<file path="config.mk">
export PLATFORM = asap7
export DESIGN_NAME = spi_slave_if_flat
export DESIGN_NICKNAME = d
export VERILOG_FILES = /design/src/rtl/spi_slave_if_if.sv /design/src/rtl/spi_slave_if.sv /design/src/flat_wrapper.sv
export SDC_FILE = /design/constraint.sdc
export NUM_CORES = 1
export LEC_CHECK = 0
export BUFFER_PORTS_ARGS = -buffer_cell BUFx2_ASAP7_75t_R
export CAP_MARGIN = 40
export CORE_MARGIN = 2
export CORE_UTILIZATION = 25
export CORNER = WC
export CTS_BUF_LIST = BUFx8_ASAP7_75t_R
export DETAILED_ROUTE_END_ITERATION = 10
export MAX_ROUTING_LAYER = M5
export SKIP_CTS_REPAIR_TIMING = 1
export SYNTH_ARGS = -nofsm -noshare
export SYNTH_HDL_FRONTEND = slang
export SYNTH_SLANG_ARGS = --single-unit
</file>
<file path="constraint.sdc">
# times in ps, capacitances in fF
create_clock -name clk -period 705 [get_ports clk]
set_input_delay 35.25 -clock clk [delete_from_list [all_inputs] [get_ports clk]]
set_output_delay 35.25 -clock clk [all_outputs]
set_load 3 [all_outputs]
</file>
<file path="src/rtl/spi_slave_if_if.sv">
// Purpose: bundles the SPI pins and the RAM command/response bus of the SPI slave front end.
// Latency: none, wires only.
// Backpressure: none; rx_valid and tx_valid are single-cycle strobes with no ready.
// Ports: SS_n/MOSI/MISO are SPI pins; rx_data/rx_valid carry commands to the RAM;
//        tx_data/tx_valid return RAM read data. The master modport is the SPI master plus RAM side,
//        and the slave modport is the front end itself.
interface spi_slave_if_if #(
    parameter int FRAME_W = 10,
    parameter int DATA_W  = 8
) ();
    logic               SS_n;
    logic               MOSI;
    logic               MISO;
    logic [FRAME_W-1:0] rx_data;
    logic               rx_valid;
    logic [DATA_W-1:0]  tx_data;
    logic               tx_valid;

    modport master (
        output SS_n, MOSI, tx_data, tx_valid,
        input  MISO, rx_data, rx_valid
    );

    modport slave (
        input  SS_n, MOSI, tx_data, tx_valid,
        output MISO, rx_data, rx_valid
    );
endinterface

</file>
<file path="src/rtl/spi_slave_if.sv">
// Purpose: SPI slave on the system clock. It deserialises MOSI frames into RAM command words and
//          serialises RAM read data back out on MISO.
// Latency: rx_valid is asserted in the cycle after the last frame bit is sampled. MISO carries the
//          read-data MSB in the cycle after tx_valid is sampled.
// Backpressure: none. The SPI master paces the traffic, and SS_n high aborts any frame or shift-out
//               in progress.
// Ports: clk and rst (synchronous, active high) are plain ports; everything else is carried by
//        bus (spi_slave_if_if.slave).
module spi_slave_if #(
    parameter int FRAME_W = 10,
    parameter int DATA_W  = 8
) (
    input  logic          clk,
    input  logic          rst,
    spi_slave_if_if.slave bus
);
    localparam int CNT_W = $clog2((FRAME_W > DATA_W) ? FRAME_W : DATA_W);
    localparam logic [CNT_W-1:0] RX_LAST  = CNT_W'(FRAME_W - 1);
    localparam logic [CNT_W-1:0] TX_FIRST = CNT_W'(DATA_W - 1);

    localparam logic [2:0] IDLE      = 3'd0;
    localparam logic [2:0] CHK_CMD   = 3'd1;
    localparam logic [2:0] WRITE     = 3'd2;
    localparam logic [2:0] READ_ADD  = 3'd3;
    localparam logic [2:0] READ_DATA = 3'd4;

    logic [2:0]         state;
    logic [CNT_W-1:0]   cnt;
    logic               rd_addr_seen;
    logic [FRAME_W-2:0] rx_shift;
    logic [FRAME_W-1:0] rx_word;
    logic               rx_strobe;
    logic               rx_done;     // frame complete, counters parked until SS_n rises
    logic [DATA_W-1:0]  tx_buf;      // remaining read bits, next one at the MSB
    logic               tx_active;   // MISO is currently carrying read data
    logic               tx_done;     // read data already sent; any later tx_valid is ignored
    logic               miso_bit;

    assign bus.rx_data  = rx_word;
    assign bus.rx_valid = rx_strobe;
    assign bus.MISO     = miso_bit;

    always_ff @(posedge clk) begin
        if (rst) begin
            state        <= IDLE;
            cnt          <= '0;
            rd_addr_seen <= 1'b0;
            rx_shift     <= '0;
            rx_word      <= '0;
            rx_strobe    <= 1'b0;
            rx_done      <= 1'b0;
            tx_buf       <= '0;
            tx_active    <= 1'b0;
            tx_done      <= 1'b0;
            miso_bit     <= 1'b0;
        end else begin
            rx_strobe <= 1'b0;
            if (state != IDLE && bus.SS_n) begin
                // Deselect wins over everything. The partial frame is dropped and the shift-out
                // is cut short, but rd_addr_seen is kept.
                state     <= IDLE;
                cnt       <= '0;
                rx_done   <= 1'b0;
                tx_active <= 1'b0;
                tx_done   <= 1'b0;
                miso_bit  <= 1'b0;
            end else begin
                case (state)
                    IDLE: begin
                        if (!bus.SS_n) begin
                            state <= CHK_CMD;
                        end
                    end
                    CHK_CMD: begin
                        cnt       <= '0;
                        rx_done   <= 1'b0;
                        tx_active <= 1'b0;
                        tx_done   <= 1'b0;
                        if (!bus.MOSI) begin
                            state <= WRITE;
                        end else if (rd_addr_seen) begin
                            state <= READ_DATA;
                        end else begin
                            state <= READ_ADD;
                        end
                    end
                    WRITE, READ_ADD, READ_DATA: begin
                        if (!rx_done) begin
                            if (cnt == RX_LAST) begin
                                rx_word   <= {rx_shift, bus.MOSI};
                                rx_strobe <= 1'b1;
                                rx_done   <= 1'b1;
                                if (state == READ_ADD) begin
                                    rd_addr_seen <= 1'b1;
                                end else if (state == READ_DATA) begin
                                    rd_addr_seen <= 1'b0;
                                end
                            end else begin
                                rx_shift <= {rx_shift[FRAME_W-3:0], bus.MOSI};
                                cnt      <= cnt + 1'b1;
                            end
                        end else if (state == READ_DATA && !tx_done) begin
                            if (!tx_active) begin
                                // Wait window: the first tx_valid after the frame starts the shift-out.
                                if (bus.tx_valid) begin
                                    tx_active <= 1'b1;
                                    miso_bit  <= bus.tx_data[DATA_W-1];
                                    tx_buf    <= bus.tx_data << 1;
                                    cnt       <= TX_FIRST;
                                end
                            end else if (cnt == '0) begin
                                tx_active <= 1'b0;
                                tx_done   <= 1'b1;
                                miso_bit  <= 1'b0;
                            end else begin
                                miso_bit <= tx_buf[DATA_W-1];
                                tx_buf   <= tx_buf << 1;
                                cnt      <= cnt - 1'b1;
                            end
                        end
                    end
                    default: begin
                        state <= IDLE;
                    end
                endcase
            end
        end
    end
endmodule

</file>
<file path="src/flat_wrapper.sv">
// flat-port wrapper written by rule: the top's interface ports become plain ports
module spi_slave_if_flat 
#(
    parameter int FRAME_W = 10,
    parameter int DATA_W  = 8
)
  (clk, rst, bus_SS_n, bus_MOSI, bus_tx_data, bus_tx_valid, bus_MISO, bus_rx_data, bus_rx_valid);
  spi_slave_if_if #(.FRAME_W(FRAME_W), .DATA_W(DATA_W)) bus_i ();
  input  logic clk;
  input  logic rst;
  input wire logic [$bits(bus_i.SS_n)-1:0] bus_SS_n;
  input wire logic [$bits(bus_i.MOSI)-1:0] bus_MOSI;
  input wire logic [$bits(bus_i.tx_data)-1:0] bus_tx_data;
  input wire logic [$bits(bus_i.tx_valid)-1:0] bus_tx_valid;
  output wire logic [$bits(bus_i.MISO)-1:0] bus_MISO;
  output wire logic [$bits(bus_i.rx_data)-1:0] bus_rx_data;
  output wire logic [$bits(bus_i.rx_valid)-1:0] bus_rx_valid;
  assign bus_i.SS_n = bus_SS_n;
  assign bus_i.MOSI = bus_MOSI;
  assign bus_i.tx_data = bus_tx_data;
  assign bus_i.tx_valid = bus_tx_valid;
  assign bus_MISO = bus_i.MISO;
  assign bus_rx_data = bus_i.rx_data;
  assign bus_rx_valid = bus_i.rx_valid;
  spi_slave_if #(.FRAME_W(FRAME_W), .DATA_W(DATA_W)) u_core (.clk(clk), .rst(rst), .bus(bus_i));
endmodule
</file>
== After elaboration in Yosys (flattened, before gate mapping) ==
Cells that the tools add are included.

* Add/subtract/negate cells: 2
* Magnitude comparators: 0
* Bitwise gates (word level): 4
* Shift operators: 0
* Equal/unequal tests: 15
* Muxes and demuxes: 33
* Reduce and logical (&&, ||, !) cells: 21
* Divide/modulo/power cells: 0
* $mul: 0

{| class="wikitable"
|+ Operators with widths
! operator !! number
|-
| $mux W4 || 6
|-
| $mux W8 || 3
|-
| $mux W1 || 16
|-
| $reduce_and A5 Y1 || 3
|-
| $reduce_and A4 Y1 || 3
|-
| $mux W3 || 3
|-
| $pmux W3 S3 || 1
|-
| $ne A2 B1 Y1 const B || 4
|-
| $ne A4 B4 Y1 const B || 2
|-
| $pmux W4 S2 || 1
|-
| $eq A3 B2 Y1 const B || 2
|-
| $pmux W1 S2 || 3
|-
| $reduce_and A6 Y1 || 1
|-
| $reduce_bool A2 Y1 || 3
|-
| $add A4 B1 Y4 const B || 1
|-
| $eq A4 B4 Y1 const B || 1
|-
| $logic_not A4 Y1 || 1
|-
| $ne A2 B2 Y1 const B || 2
|-
| $not A1 Y1 || 4
|-
| $reduce_or A4 Y1 || 1
|-
| $sub A4 B1 Y4 const B || 1
|-
| $eq A3 B1 Y1 const B || 1
|-
| $eq A3 B3 Y1 const B || 1
|-
| $logic_not A3 Y1 || 1
|-
| 9 further kinds || 10
|}

* Memories: 0
* Bits of input ports: 13
* Logic and storage cells: 86
* Output and inout port bits: 12
* Memory bits (read-only): 0
* Bits in latches: 0
* Register bits after elaboration: 40
* Memory bits (writable): 0

== Logic depth before layout (Yosys ltp) ==
Gate-level depths: netlist (run 1).

* Depth after elaboration: 6
* Mapped depth: 10
* Mapped depth without buffers: 5

== Least setup slack after synthesis (run 1) ==
Ideal clock, no wire load.

* Path kind: reg-to-reg
* From: register u_core.state[1]
* To: register u_core.tx_buf[6]
* Period minus slack after synthesis: 434.3 ps
* Setup time: 27.3 ps
* Data arrival time: 407.0 ps
* Buffers on the path: 4
* Required time: 677.7 ps
* Stages on the path, launching flop included: 10
* Path slack: 270.7 ps
* Cells stage by stage: DFFHQNx1 NAND2x2 OR2x2 BUFx6f OR5x1 BUFx6f BUFx12f NAND2x1 OA211x2 BUFx3

* Word-level cells in the longest chain between the ends: 4
* Elaborated cells between the ends (all ways): 9
* Classes of those cells: eq/ne (3); bitwise (1); reduce/logical (5)

{| class="wikitable"
|+ RTL lines
! item !! line !! text
|-
| start, declared || spi_slave_if.sv:27 || <nowiki>logic [2:0] state;</nowiki>
|-
| start signal, assigned || spi_slave_if.sv:45 || <nowiki>state <= IDLE;</nowiki>
|-
| start signal, assigned || spi_slave_if.sv:61 || <nowiki>state <= IDLE;</nowiki>
|-
| start signal, assigned || spi_slave_if.sv:71 || <nowiki>state <= CHK_CMD;</nowiki>
|-
| parallel branches: the longest is 3 deep, another holds $eq A3 B2 Y1 || -- ||
|-
| $reduce_and A6 Y1 (no line) (*) || -- ||
|-
| end signal, assigned || spi_slave_if.sv:108 || <nowiki>tx_buf <= bus.tx_data << 1;</nowiki>
|-
| end signal, assigned || spi_slave_if.sv:117 || <nowiki>tx_buf <= tx_buf << 1;</nowiki>
|-
| end, declared || spi_slave_if.sv:34 || <nowiki>logic [DATA_W-1:0] tx_buf;</nowiki>
|}

Every way passes the cells marked *.
A chain may end at the register's enable or synchronous reset.

== Final worst setup path (run 1) ==
* From: register u_core.rx_done
* To: register u_core.rx_word[1] (netlist: u_core.bus.rx_data[1])

* Word-level cells in the longest chain between the ends: 2

{| class="wikitable"
|+ RTL lines
! item !! line !! text
|-
| start, declared || spi_slave_if.sv:33 || <nowiki>logic rx_done;</nowiki>
|-
| start signal, assigned || spi_slave_if.sv:51 || <nowiki>rx_done <= 1'b0;</nowiki>
|-
| start signal, assigned || spi_slave_if.sv:63 || <nowiki>rx_done <= 1'b0;</nowiki>
|-
| start signal, assigned || spi_slave_if.sv:76 || <nowiki>rx_done <= 1'b0;</nowiki>
|-
| $not A1 Y1 (no line) || -- ||
|-
| $reduce_and A4 Y1 (no line) || -- ||
|-
| end signal, assigned || spi_slave_if.sv:90 || <nowiki>rx_word <= {rx_shift, bus.MOSI};</nowiki>
|-
| end, declared || spi_slave_if.sv:31 || <nowiki>logic [FRAME_W-1:0] rx_word;</nowiki>
|}

Every way passes these cells.

==> flow_metrics.env, run 1 <==
export IMPL_design_area_um2=34.31
export IMPL_cp_required_ps=767
export IMPL_finalNetCount=273
export IMPL_wl_m2_um=257
export IMPL_worstHoldStart="bus_tx_data[0]"
export IMPL_status="finished clean"
export IMPL_swShare=0.2437
export IMPL_htree_num_levels=2
export IMPL_power_density_nw_per_um2=2977
export IMPL_placed_area_um2=33.13
export IMPL_antenna_cells=0
export IMPL_period_share=0.6732
export IMPL_cts_tree="done"
export IMPL_m4WireLength_um=52
export IMPL_drt_iter0_markers=58
export IMPL_hold_viol_final=0
export IMPL_drive_gt1_frac=0.3448
export IMPL_vias=2048
export IMPL_grt_overflow_total=0
export IMPL_holdCritPathClass="primary input to flip-flop"
export IMPL_grt_pass1_vias=1873
export IMPL_cellInternalPower_mw=0.07680
export IMPL_yosysUniqueCellTypes=32
export IMPL_die_area_um2=236.9
export IMPL_grt_usage=0.03718
export IMPL_grt_max_degree=27
export IMPL_maxSlewViolCount=0
export IMPL_max_freq_mhz=2107
export IMPL_dpl_hpwl_um=410.3
export IMPL_synth_seq_area_share=0.3504
export IMPL_core_area_um2=125.5
export IMPL_ys_ff_latch=39
export IMPL_mostFrequentLayoutCells="DFFHQNx1, INVx1, NAND2x1"
export IMPL_cp_max_fo=20
export IMPL_period_needed_ps=474.6
export IMPL_seqPwrFrac=0.529
export IMPL_areaGrowthSynthToFinish_pct=5.705
export IMPL_setup_violations=0
export IMPL_regToRegSetupSlack_ps=230
export IMPL_clock_sinks=39
export IMPL_maxCapViolations=0
export IMPL_crit_path_end_kind="flip-flop"
export IMPL_holdPathStages=4
export IMPL_wl_m3_um=229
export IMPL_peakVddDrop_uv=821.0
export IMPL_rsz0062_at_grt="no"
export IMPL_cp_num_buf_inv=2
export IMPL_power_switching_mw=0.02489
export IMPL_start_kind="flip-flop"
export IMPL_timing_hold_ws_ps=13.68
export IMPL_cts_max_path_buffers=2
export IMPL_cp_slowest_stage_delay_ps=139
export IMPL_syn_nets=281
export IMPL_fp_dieH_um=15.39
export IMPL_cp_top_family="buffers and inverters"
export IMPL_cpMaxStageDelayCell="DFFHQNx1"
export IMPL_regArea_um2=11.37
export IMPL_grt_pass1_wl_um=889
export IMPL_via_per_inst=5.971
export IMPL_drc=0
export IMPL_hold_path_end="u_core.tx_buf[1]$_SDFFE_PP0P_"
export IMPL_gp_congestion=0.5567
export IMPL_numCtsBuffers=5
export IMPL_cp_data_arrival_time_ps=537
export IMPL_timing_rr_start="u_core.rx_done$_SDFFE_PP0P_"
export IMPL_worstRegToRegCells=6
export IMPL_port_buffers=24
export IMPL_postRouteAntennaNets=0
export IMPL_syn_inst=268
export IMPL_utilization=0.2733
export IMPL_timing_clock_skew_ps=3.094
export IMPL_synth_area_per_cell_um2=0.1211
export IMPL_power_leakage_nw=436.1
export IMPL_first_pass_iters=3
export IMPL_pwr_share_clk=0.390
export IMPL_wl_per_cell_um=1.621
export IMPL_die_x_um=15.39
export IMPL_critical_path_class="flip-flop to flip-flop"
export IMPL_final_common_cell="DFFHQNx1"
export IMPL_r2r_end="u_core.bus.rx_data[1]$_SDFFE_PP0P_"
export IMPL_n_fill_cell=573
export IMPL_finalPower_mw=0.1021
export IMPL_crit_start="u_core.rx_done$_SDFFE_PP0P_"
export IMPL_clk_latency_ps=69
export IMPL_relSlewSlack=0.3447
export IMPL_rows=41
export IMPL_synth_yosys_warnings=1
export IMPL_pwr_share_comb=0.081
export IMPL_routed_wl_um=556
export IMPL_tns_ps=0
export IMPL_initial_core_util=0.2585
export IMPL_path_clk_slew_ps=25
export IMPL_ios=25
export IMPL_multi_input_area_um2=15.94
export IMPL_tightest_slew_ps=209.7
export IMPL_cts_root_buf="BUFx8"
export IMPL_cp_cell_sequence="INVx1, OR3x1, AOI211x1, BUFx2, NAND2x1, OA211x2"
export IMPL_synthesis_area_um2=32.46
-- cell usage after synthesis (all sizes together) --
library cell / instances / area (um2)
DFFHQN: 39 / 11.37
OR5: 1 / 0.1166
OR4: 3 / 0.3062
AOI22: 1 / 0.1458
AOI211: 3 / 0.5249
AO211: 2 / 0.4666
AND5: 1 / 0.1166
NAND2: 34 / 3.033
NOR3: 1 / 0.1604
AND4: 2 / 0.2041
AOI21: 5 / 0.5832
AO31: 1 / 0.2333
OA211: 32 / 3.732
OR2: 3 / 0.2624
BUF: 42 / 3.616
OA21: 6 / 0.6124
NAND3: 1 / 0.1604
AND2: 9 / 0.7873
OAI21: 2 / 0.2333
AO21: 18 / 1.575
NOR2: 11 / 0.9623
XNOR2: 1 / 0.1604
AND3: 4 / 0.3499
AO221: 1 / 0.1458
AO32: 2 / 0.2333
AO22: 3 / 0.3937
OR3: 5 / 0.4374
INV: 35 / 1.531
-- flip-flops by register name, summed over array words and instances (netlist names) --
name	cells
u_core.bus.MISO	1
u_core.bus.rx_data	10
u_core.bus.rx_valid	1
u_core.cnt	4
u_core.rd_addr_seen	1
u_core.rx_done	1
u_core.rx_shift	9
u_core.state	3
u_core.tx_active	1
u_core.tx_buf	7
u_core.tx_done	1
-- cell families after synthesis --
family | share of synthesized area
compound gates | 0.2736
xor+xnor | 0.004942
buf+inv | 0.1586
flops | 0.3504
simple gates | 0.2125
-- layer usage --
metal	part of all wire	global-route usage	up-vias
M6	0	-	0
M5	0.029	0.01007	0
M3	0.41	0.04542	63
M7	0	-	-
M2	0.46	0.06756	1107
M4	0.094	0.01854	17
M1	-	-	861
-- through the flow --
step	cells	setup slack, ps
floorplan	268	270.7
global placement	334	233.6
detailed placement	334	230.3
CTS	342	227.7
global route	343	205.1
finish	343	230.4
-- worst max path at each step --
| stage | endpoint | cells past startpoint |
|---|---|---|
| floorplan | u_core.tx_buf[6]$_SDFFE_PP0P_ | 9 |
| global placement | u_core.tx_buf[1]$_SDFFE_PP0P_ | 5 |
| detailed placement | u_core.bus.rx_data[3]$_SDFFE_PP0P_ | 5 |
| CTS | u_core.bus.rx_data[1]$_SDFFE_PP0P_ | 6 |
| global route | u_core.bus.rx_data[2]$_SDFFE_PP0P_ | 6 |
| finish | u_core.bus.rx_data[1]$_SDFFE_PP0P_ | 6 |
-- tightest hold or removal path, cell delays in order --
cell	delay, ps
BUFx2	23
INVx1	10
OR3x1	23
AOI21x1	13
-- power groups by stage --
stage	combinational (mW)	sequential, mW	clock, mW
3_3_place_gp	0.00816	0.0559	0
4_1_cts	0.00820	0.0541	0.0403
2_1_floorplan	0.00769	0.0556	0
3_5_place_dp	0.00816	0.0559	0
5_1_grt	0.00874	0.0541	0.0422
6_report	0.00822	0.0541	0.0398
-- layout make-up --
type | count | share of cell area
multi-input cells | 152 | 0.4645
clock inverters | 3 | 0.006800
clock buffers | 5 | 0.02550
well taps | 82 | 0.06970
inverters | 35 | 0.04462
flip-flops and latches | 39 | 0.3315
repair buffers | 27 | 0.05737
Power figures use the tool's default switching activity.
==> run 2, diff against run 1 <==
Settings changed: ABC_AREA set to 1.
Clock period 705 ps to 480 ps, I/O delays scaled along.
==> run 2 against run 1 <==
Via count fell by 6.2%. Non-clock buffer count grew 2. Cell count rose by 4.1%. Synthesized area shrank 4.0%. Maximum frequency increased by 13%. Sequential share of layout area down 1.3 points. Sequential power increased by 58%. Power increased by 70%. Register-to-register slack got worse by 170 ps. Critical endpoint is now u_core.cnt[1]$_SDFFE_PP0P_. Highest routed layer unchanged.
==> flow_metrics.env, run 2 <==
export IMPL_status="finished clean"
export IMPL_crit_path_end_kind="flip-flop"
export IMPL_vias=1921
export IMPL_grt_overflow_total=0
export IMPL_finalNetCount=289
export IMPL_start_kind="flip-flop"
export IMPL_synth_comb_area_leader="compound AO/OA/AOI/OAI gates"
export IMPL_yosys_top_cells_area="DFFHQNx1, AOI21x1, OAI21x1"
export IMPL_placed_area_um2=34.55
export IMPL_rsz0062_at_grt="no"
export IMPL_synth_top_cell_area_share=0.3650
export IMPL_power_density_nw_per_um2=4862
export IMPL_synth_largest_area_cell="DFFHQNx1"
export IMPL_timing_rr_start="u_core.state[1]$_SDFFE_PP0P_"
export IMPL_routed_wl_um=511
export IMPL_design_area_um2=35.69
export IMPL_ys_ff_latch=39
export IMPL_grt_max_degree=23
export IMPL_dpl_hpwl_um=407.5
export IMPL_synth_seq_area_share=0.3650
export IMPL_mostFrequentLayoutCells="DFFHQNx1, INVx1, AOI21x1"
export IMPL_crit_start="u_core.state[1]$_SDFFE_PP0P_"
export IMPL_initial_core_util=0.2606
export IMPL_tightest_slew_ps=190.3
export IMPL_cp_cell_sequence="INVx4, NAND2x2, OAI21x1, NAND2x1, OAI21x1, NOR2x2, NAND2x1, AOI21x1"
export IMPL_core_area_um2=119.6
export IMPL_gp_congestion=0.5486
export IMPL_power_leakage_nw=445.3
export IMPL_areaGrowthSynthToFinish_pct=14.55
export IMPL_wl_per_cell_um=1.431
export IMPL_synth_commonest_cells="DFFHQNx1, AOI21x1, INVx1"
export IMPL_timing_hold_ws_ps=1.389
export IMPL_cp_data_arrival_time_ps=466
export IMPL_largest_reg_flops=10
export IMPL_swShare=0.2922
export IMPL_finalPower_mw=0.1735
export IMPL_antenna_cells=0
export IMPL_period_needed_ps=418.3
export IMPL_power_switching_mw=0.05071
export IMPL_synth_simple_area_share=0.2335
export IMPL_rows=40
export IMPL_die_x_um=15.16
export IMPL_cts_tree="done"
export IMPL_grt_pass1_vias=1831
export IMPL_synthAdderAreaFrac=0
export IMPL_path_clk_slew_ps=24
export IMPL_drc=0
export IMPL_pwr_share_comb=0.182
export IMPL_synth_yosys_warnings=1
export IMPL_hold_viol_final=0
export IMPL_worstHoldStart="bus_tx_valid"
export IMPL_ios=25
export IMPL_htree_num_levels=2
export IMPL_grt_pass1_wl_um=858
export IMPL_yosysUniqueCellTypes=23
export IMPL_cp_slowest_stage_delay_ps=118
export IMPL_cpMaxStageDelayCell="DFFHQNx1"
export IMPL_critical_path_class="flip-flop to flip-flop"
export IMPL_synth_xor_area_frac=0
export IMPL_relSlewSlack=0.4053
export IMPL_grt_usage=0.03666
export IMPL_m4WireLength_um=35
export IMPL_clock_sinks=39
export IMPL_drive_gt1_frac=0.2888
export IMPL_seqPwrFrac=0.493
export IMPL_cellInternalPower_mw=0.1224
export IMPL_maxSlewViolCount=0
export IMPL_final_common_cell="DFFHQNx1"
export IMPL_wl_m2_um=240
export IMPL_synth_area_per_cell_um2=0.1246
export IMPL_numCtsBuffers=5
export IMPL_synthesis_area_um2=31.16
export IMPL_via_per_inst=5.381
export IMPL_holdCritPathClass="primary input to flip-flop"
export IMPL_maxCapViolations=0
export IMPL_syn_inst=250
export IMPL_wl_m3_um=222
export IMPL_cts_root_buf="BUFx8"
export IMPL_peakVddDrop_uv=1899
export IMPL_port_buffers=24
export IMPL_max_freq_mhz=2391
export IMPL_fp_dieH_um=15.16
export IMPL_die_area_um2=229.9
export IMPL_synth_compound_area_frac=0.3107
export IMPL_tns_ps=0
export IMPL_period_share=0.8715
export IMPL_pwr_share_clk=0.325
export IMPL_syn_nets=263
export IMPL_placed_cells=348
export IMPL_cp_max_fo=6
export IMPL_postRouteAntennaNets=0
export IMPL_stdcell_count=357
export IMPL_timing_clock_skew_ps=3.258
export IMPL_cts_max_path_buffers=2
export IMPL_setup_violations=0
export IMPL_cp_required_ps=528
export IMPL_clk_latency_ps=68
export IMPL_drt_iter0_markers=32
export IMPL_synth_ff_type="DFFHQNx1"
export IMPL_first_pass_iters=4
export IMPL_synth_most_common_cell="DFFHQNx1"
export IMPL_synthArstFlopShare=0
==> run 2: cell types whose count changed after synthesis, moves of 7 or more <==
| cell | previous run | this run |
|---|---|---|
| AND2x2 | 9 | 18 |
| OA211x2 | 32 | 0 |
| OAI21x1 | 2 | 30 |
| NOR2x1 | 11 | 27 |
| AO21x1 | 18 | 11 |
| BUFx2 | 28 | 3 |
| NAND2x1 | 33 | 13 |
| BUFx3 | 10 | 3 |
| AOI21x1 | 5 | 33 |
==> run 2: cell families (layout without fill, tap and decap cells) <==
logic type,count (synthesis),count (layout)
simple gates,76,76
compound gates,87,87
flops,39,39
buf+inv,48,75
==> run 2: path summary, 6_finish.rpt <==
check,to,slack [ps],cells past startpoint
max,u_core.cnt[1]$_SDFFE_PP0P_,62,8
min,u_core.bus.MISO$_SDFFE_PP0P_,1,3
min reg2reg,u_core.bus.MISO$_SDFFE_PP0P_,78,1
max reg2reg,u_core.cnt[1]$_SDFFE_PP0P_,62,8
==> run 2: layout make-up <==
cell class | count | area (um2)
well taps | 80 | 2.333
repair buffers | 29 | 2.202
flip-flops and latches | 39 | 11.37
fillers | 568 | 83.86
inverters | 38 | 1.764
clock inverters | 3 | 0.1895
multi-input cells | 163 | 16.96
clock buffers | 5 | 0.8748
==> run 2: power groups by stage <==
stage	sequential [mW]	clock [mW]	combinational, mW
after floorplan	0.0878	0	0.0284
after global placement	0.0881	0	0.0313
after detailed placement	0.0882	0	0.0314
after CTS	0.0856	0.0572	0.0315
after global routing	0.0858	0.0596	0.0332
final	0.0855	0.0565	0.0315
==> run 2: per-stage QoR <==
step | utilization | setup WS, ps
2_1_floorplan | - | 89.03
3_3_place_gp | 0.2890 | 73.89
3_5_place_dp | 0.2890 | 64.56
4_1_cts | 0.2979 | 65.25
5_1_grt | 0.2985 | 49.52
6_report | 0.2985 | 61.68
==> run 2: metal layers <==
metal / part of all wire / track usage
M2: 0.47 / 0.06725
M3: 0.43 / 0.04913
M4: 0.068 / 0.01316
M5: 0.023 / 0.008910
M6: 0 / -
M7: 0 / -
==> run 2: worst max-delay path, delay by kind of cell, from the launching register on <==
family,cells,cell delay [ps]
compound gates,3,118
flops,1,118
simple gates,4,133
buf+inv,1,26
==> run 3, diff against run 2 <==
Settings changed: CORE_ASPECT_RATIO set to 1.2.
==> run 3 against run 2 <==
Cell area is 0.29% higher. Worst hold slack worse by 0.13 ps. Largest cell class unchanged. Global-route usage hardly changed. Highest routed layer unchanged. Critical endpoint is now u_core.bus.rx_data[7]$_SDFFE_PP0P_.
==> flow_metrics.env, run 3 (synthesis results as in run 2) <==
export IMPL_rsz0062_at_grt="no"
export IMPL_peakVddDrop_uv=1888
export IMPL_cp_top_family="flip-flops"
export IMPL_drt_iter0_markers=20
export IMPL_power_leakage_nw=440.4
export IMPL_numCtsBuffers=5
export IMPL_clk_latency_ps=68
export IMPL_areaGrowthSynthToFinish_pct=14.88
export IMPL_crit_path_end_kind="flip-flop"
export IMPL_dpl_hpwl_um=399.1
export IMPL_cp_num_buf_inv=1
export IMPL_wl_m2_um=179
export IMPL_rows=44
export IMPL_start_kind="flip-flop"
export IMPL_grt_overflow_total=0
export IMPL_tns_ps=0
export IMPL_maxCapViolations=0
export IMPL_status="finished clean"
export IMPL_cts_tree="done"
export IMPL_wl_per_cell_um=1.371
export IMPL_drive_gt1_frac=0.2862
export IMPL_drc=0
export IMPL_grt_usage=0.03689
export IMPL_path_clk_slew_ps=23
export IMPL_grt_pass1_wl_um=855
export IMPL_maxSlewViolCount=0
export IMPL_cpMostUsedCell="OAI21x1"
export IMPL_postRouteAntennaNets=0
export IMPL_tightest_slew_ps=186.9
export IMPL_cp_cell_sequence="NAND2x2, OAI21x1, NAND2x1, NOR3x1, BUFx3, OAI21x1, AOI21x1"
export IMPL_setup_slack_ps=56.80
export IMPL_core_area_um2=120.0
export IMPL_routed_wl_um=499
export IMPL_mostFrequentLayoutCells="DFFHQNx1, INVx1, AOI21x1"
export IMPL_cp_max_fo=22
export IMPL_largest_reg_flops=10
export IMPL_die_area_um2=230.3
export IMPL_antenna_cells=0
export IMPL_place_ws_ps=55.93
export IMPL_clock_sinks=39
export IMPL_setup_violations=0
export IMPL_die_x_um=14.19
export IMPL_grt_max_degree=23
export IMPL_vias=1953
export IMPL_finalPower_mw=0.1729
export IMPL_cts_max_path_buffers=2
export IMPL_final_common_cell="DFFHQNx1"
export IMPL_cts_root_buf="BUFx8"
export IMPL_port_buffers=24
export IMPL_finalNetCount=288
export IMPL_initial_core_util=0.2597
export IMPL_first_pass_iters=3
export IMPL_cpMaxStageDelayCell="DFFHQNx1"
export IMPL_cp_slowest_stage_delay_ps=116
export IMPL_relSlewSlack=0.4160
export IMPL_grt_pass1_vias=1987
export IMPL_fp_dieH_um=16.23
export IMPL_wl_m3_um=263
export IMPL_period_share=0.8817
export IMPL_max_freq_mhz=2363
export IMPL_gp_congestion=0.6101
export IMPL_via_per_inst=5.365
export IMPL_regToRegSetupSlack_ps=57
export IMPL_power_density_nw_per_um2=4830
export IMPL_m4WireLength_um=28
export IMPL_htree_num_levels=2
export IMPL_critical_path_class="flip-flop to flip-flop"
export IMPL_hold_viol_final=0
export IMPL_cp_required_ps=526
export IMPL_period_needed_ps=423.2
export IMPL_timing_clock_skew_ps=3.192
export IMPL_ios=25
export IMPL_holdCritPathClass="primary input to flip-flop"
export IMPL_cp_data_arrival_time_ps=469
==> run 3: changes by cell type in the layout (fill, tap and decap cells not counted) <==
cell    before  now
INVx4        2    1
BUFx2       27   26
BUFx3        1    2
BUFx6f       1    0
INVx3        0    2
INVx2        5    4
==> run 3: layer usage <==
| metal | vias up | part of all wire | GRT usage |
|---|---|---|---|
| M5 | 0 | 0.054 | 0.01490 |
| M2 | 1026 | 0.36 | 0.05188 |
| M6 | 0 | 0 | - |
| M7 | - | 0 | - |
| M1 | 849 | - | - |
| M4 | 24 | 0.056 | 0.01027 |
| M3 | 54 | 0.53 | 0.06056 |
==> run 3: where the power goes <==
part	leakage, nW	total [mW]	internal (mW)	switching, mW
Clock	19.0	0.0556	0.0294	0.0262
Sequential	98.9	0.0855	0.0811	0.00427
Combinational	323	0.0318	0.0120	0.0195
Total	440	0.173	0.122	0.0500
==> run 3: tightest hold or removal path: stages <==
cell and delay (ps):
BUFx2 27, OAI21x1 25, AOI21x1 14
==> run 3: metrics by stage <==
stage | instances | instance area [um2] | util | hold slack, ps
2_1_floorplan | 250 | 31.16 | - | 36.57
3_3_place_gp | 355 | 34.66 | 0.2889 | 72.77
3_5_place_dp | 355 | 34.66 | 0.2889 | 73.83
4_1_cts | 363 | 35.72 | 0.2978 | -1.845
5_1_grt | 364 | 35.79 | 0.2984 | 0.5427
6_report | 364 | 35.79 | 0.2984 | 1.263
==> run 3: path summary, 6_finish.rpt <==
| path | from | endpoint | depth (start not counted) |
|---|---|---|---|
| worst min register to register | u_core.bus.MISO$_SDFFE_PP0P_ | u_core.bus.MISO$_SDFFE_PP0P_ | 1 |
| worst max-delay path | u_core.state[1]$_SDFFE_PP0P_ | u_core.bus.rx_data[7]$_SDFFE_PP0P_ | 7 |
| worst max register to register | u_core.state[1]$_SDFFE_PP0P_ | u_core.bus.rx_data[7]$_SDFFE_PP0P_ | 7 |
| worst min-delay path | bus_tx_valid | u_core.bus.MISO$_SDFFE_PP0P_ | 3 |
==> run 3: area by class of cell <==
| type | instances | area, um2 |
|---|---|---|
| Clock inverter | 3 | 0.1895 |
| Inverter | 38 | 1.764 |
| Sequential cell | 39 | 11.37 |
| Clock buffer | 5 | 0.8748 |
| Tap cell | 88 | 2.566 |
| Multi-Input combinational cell | 163 | 16.96 |
| Fill cell | 573 | 84.17 |
| Timing Repair Buffer | 28 | 2.070 |
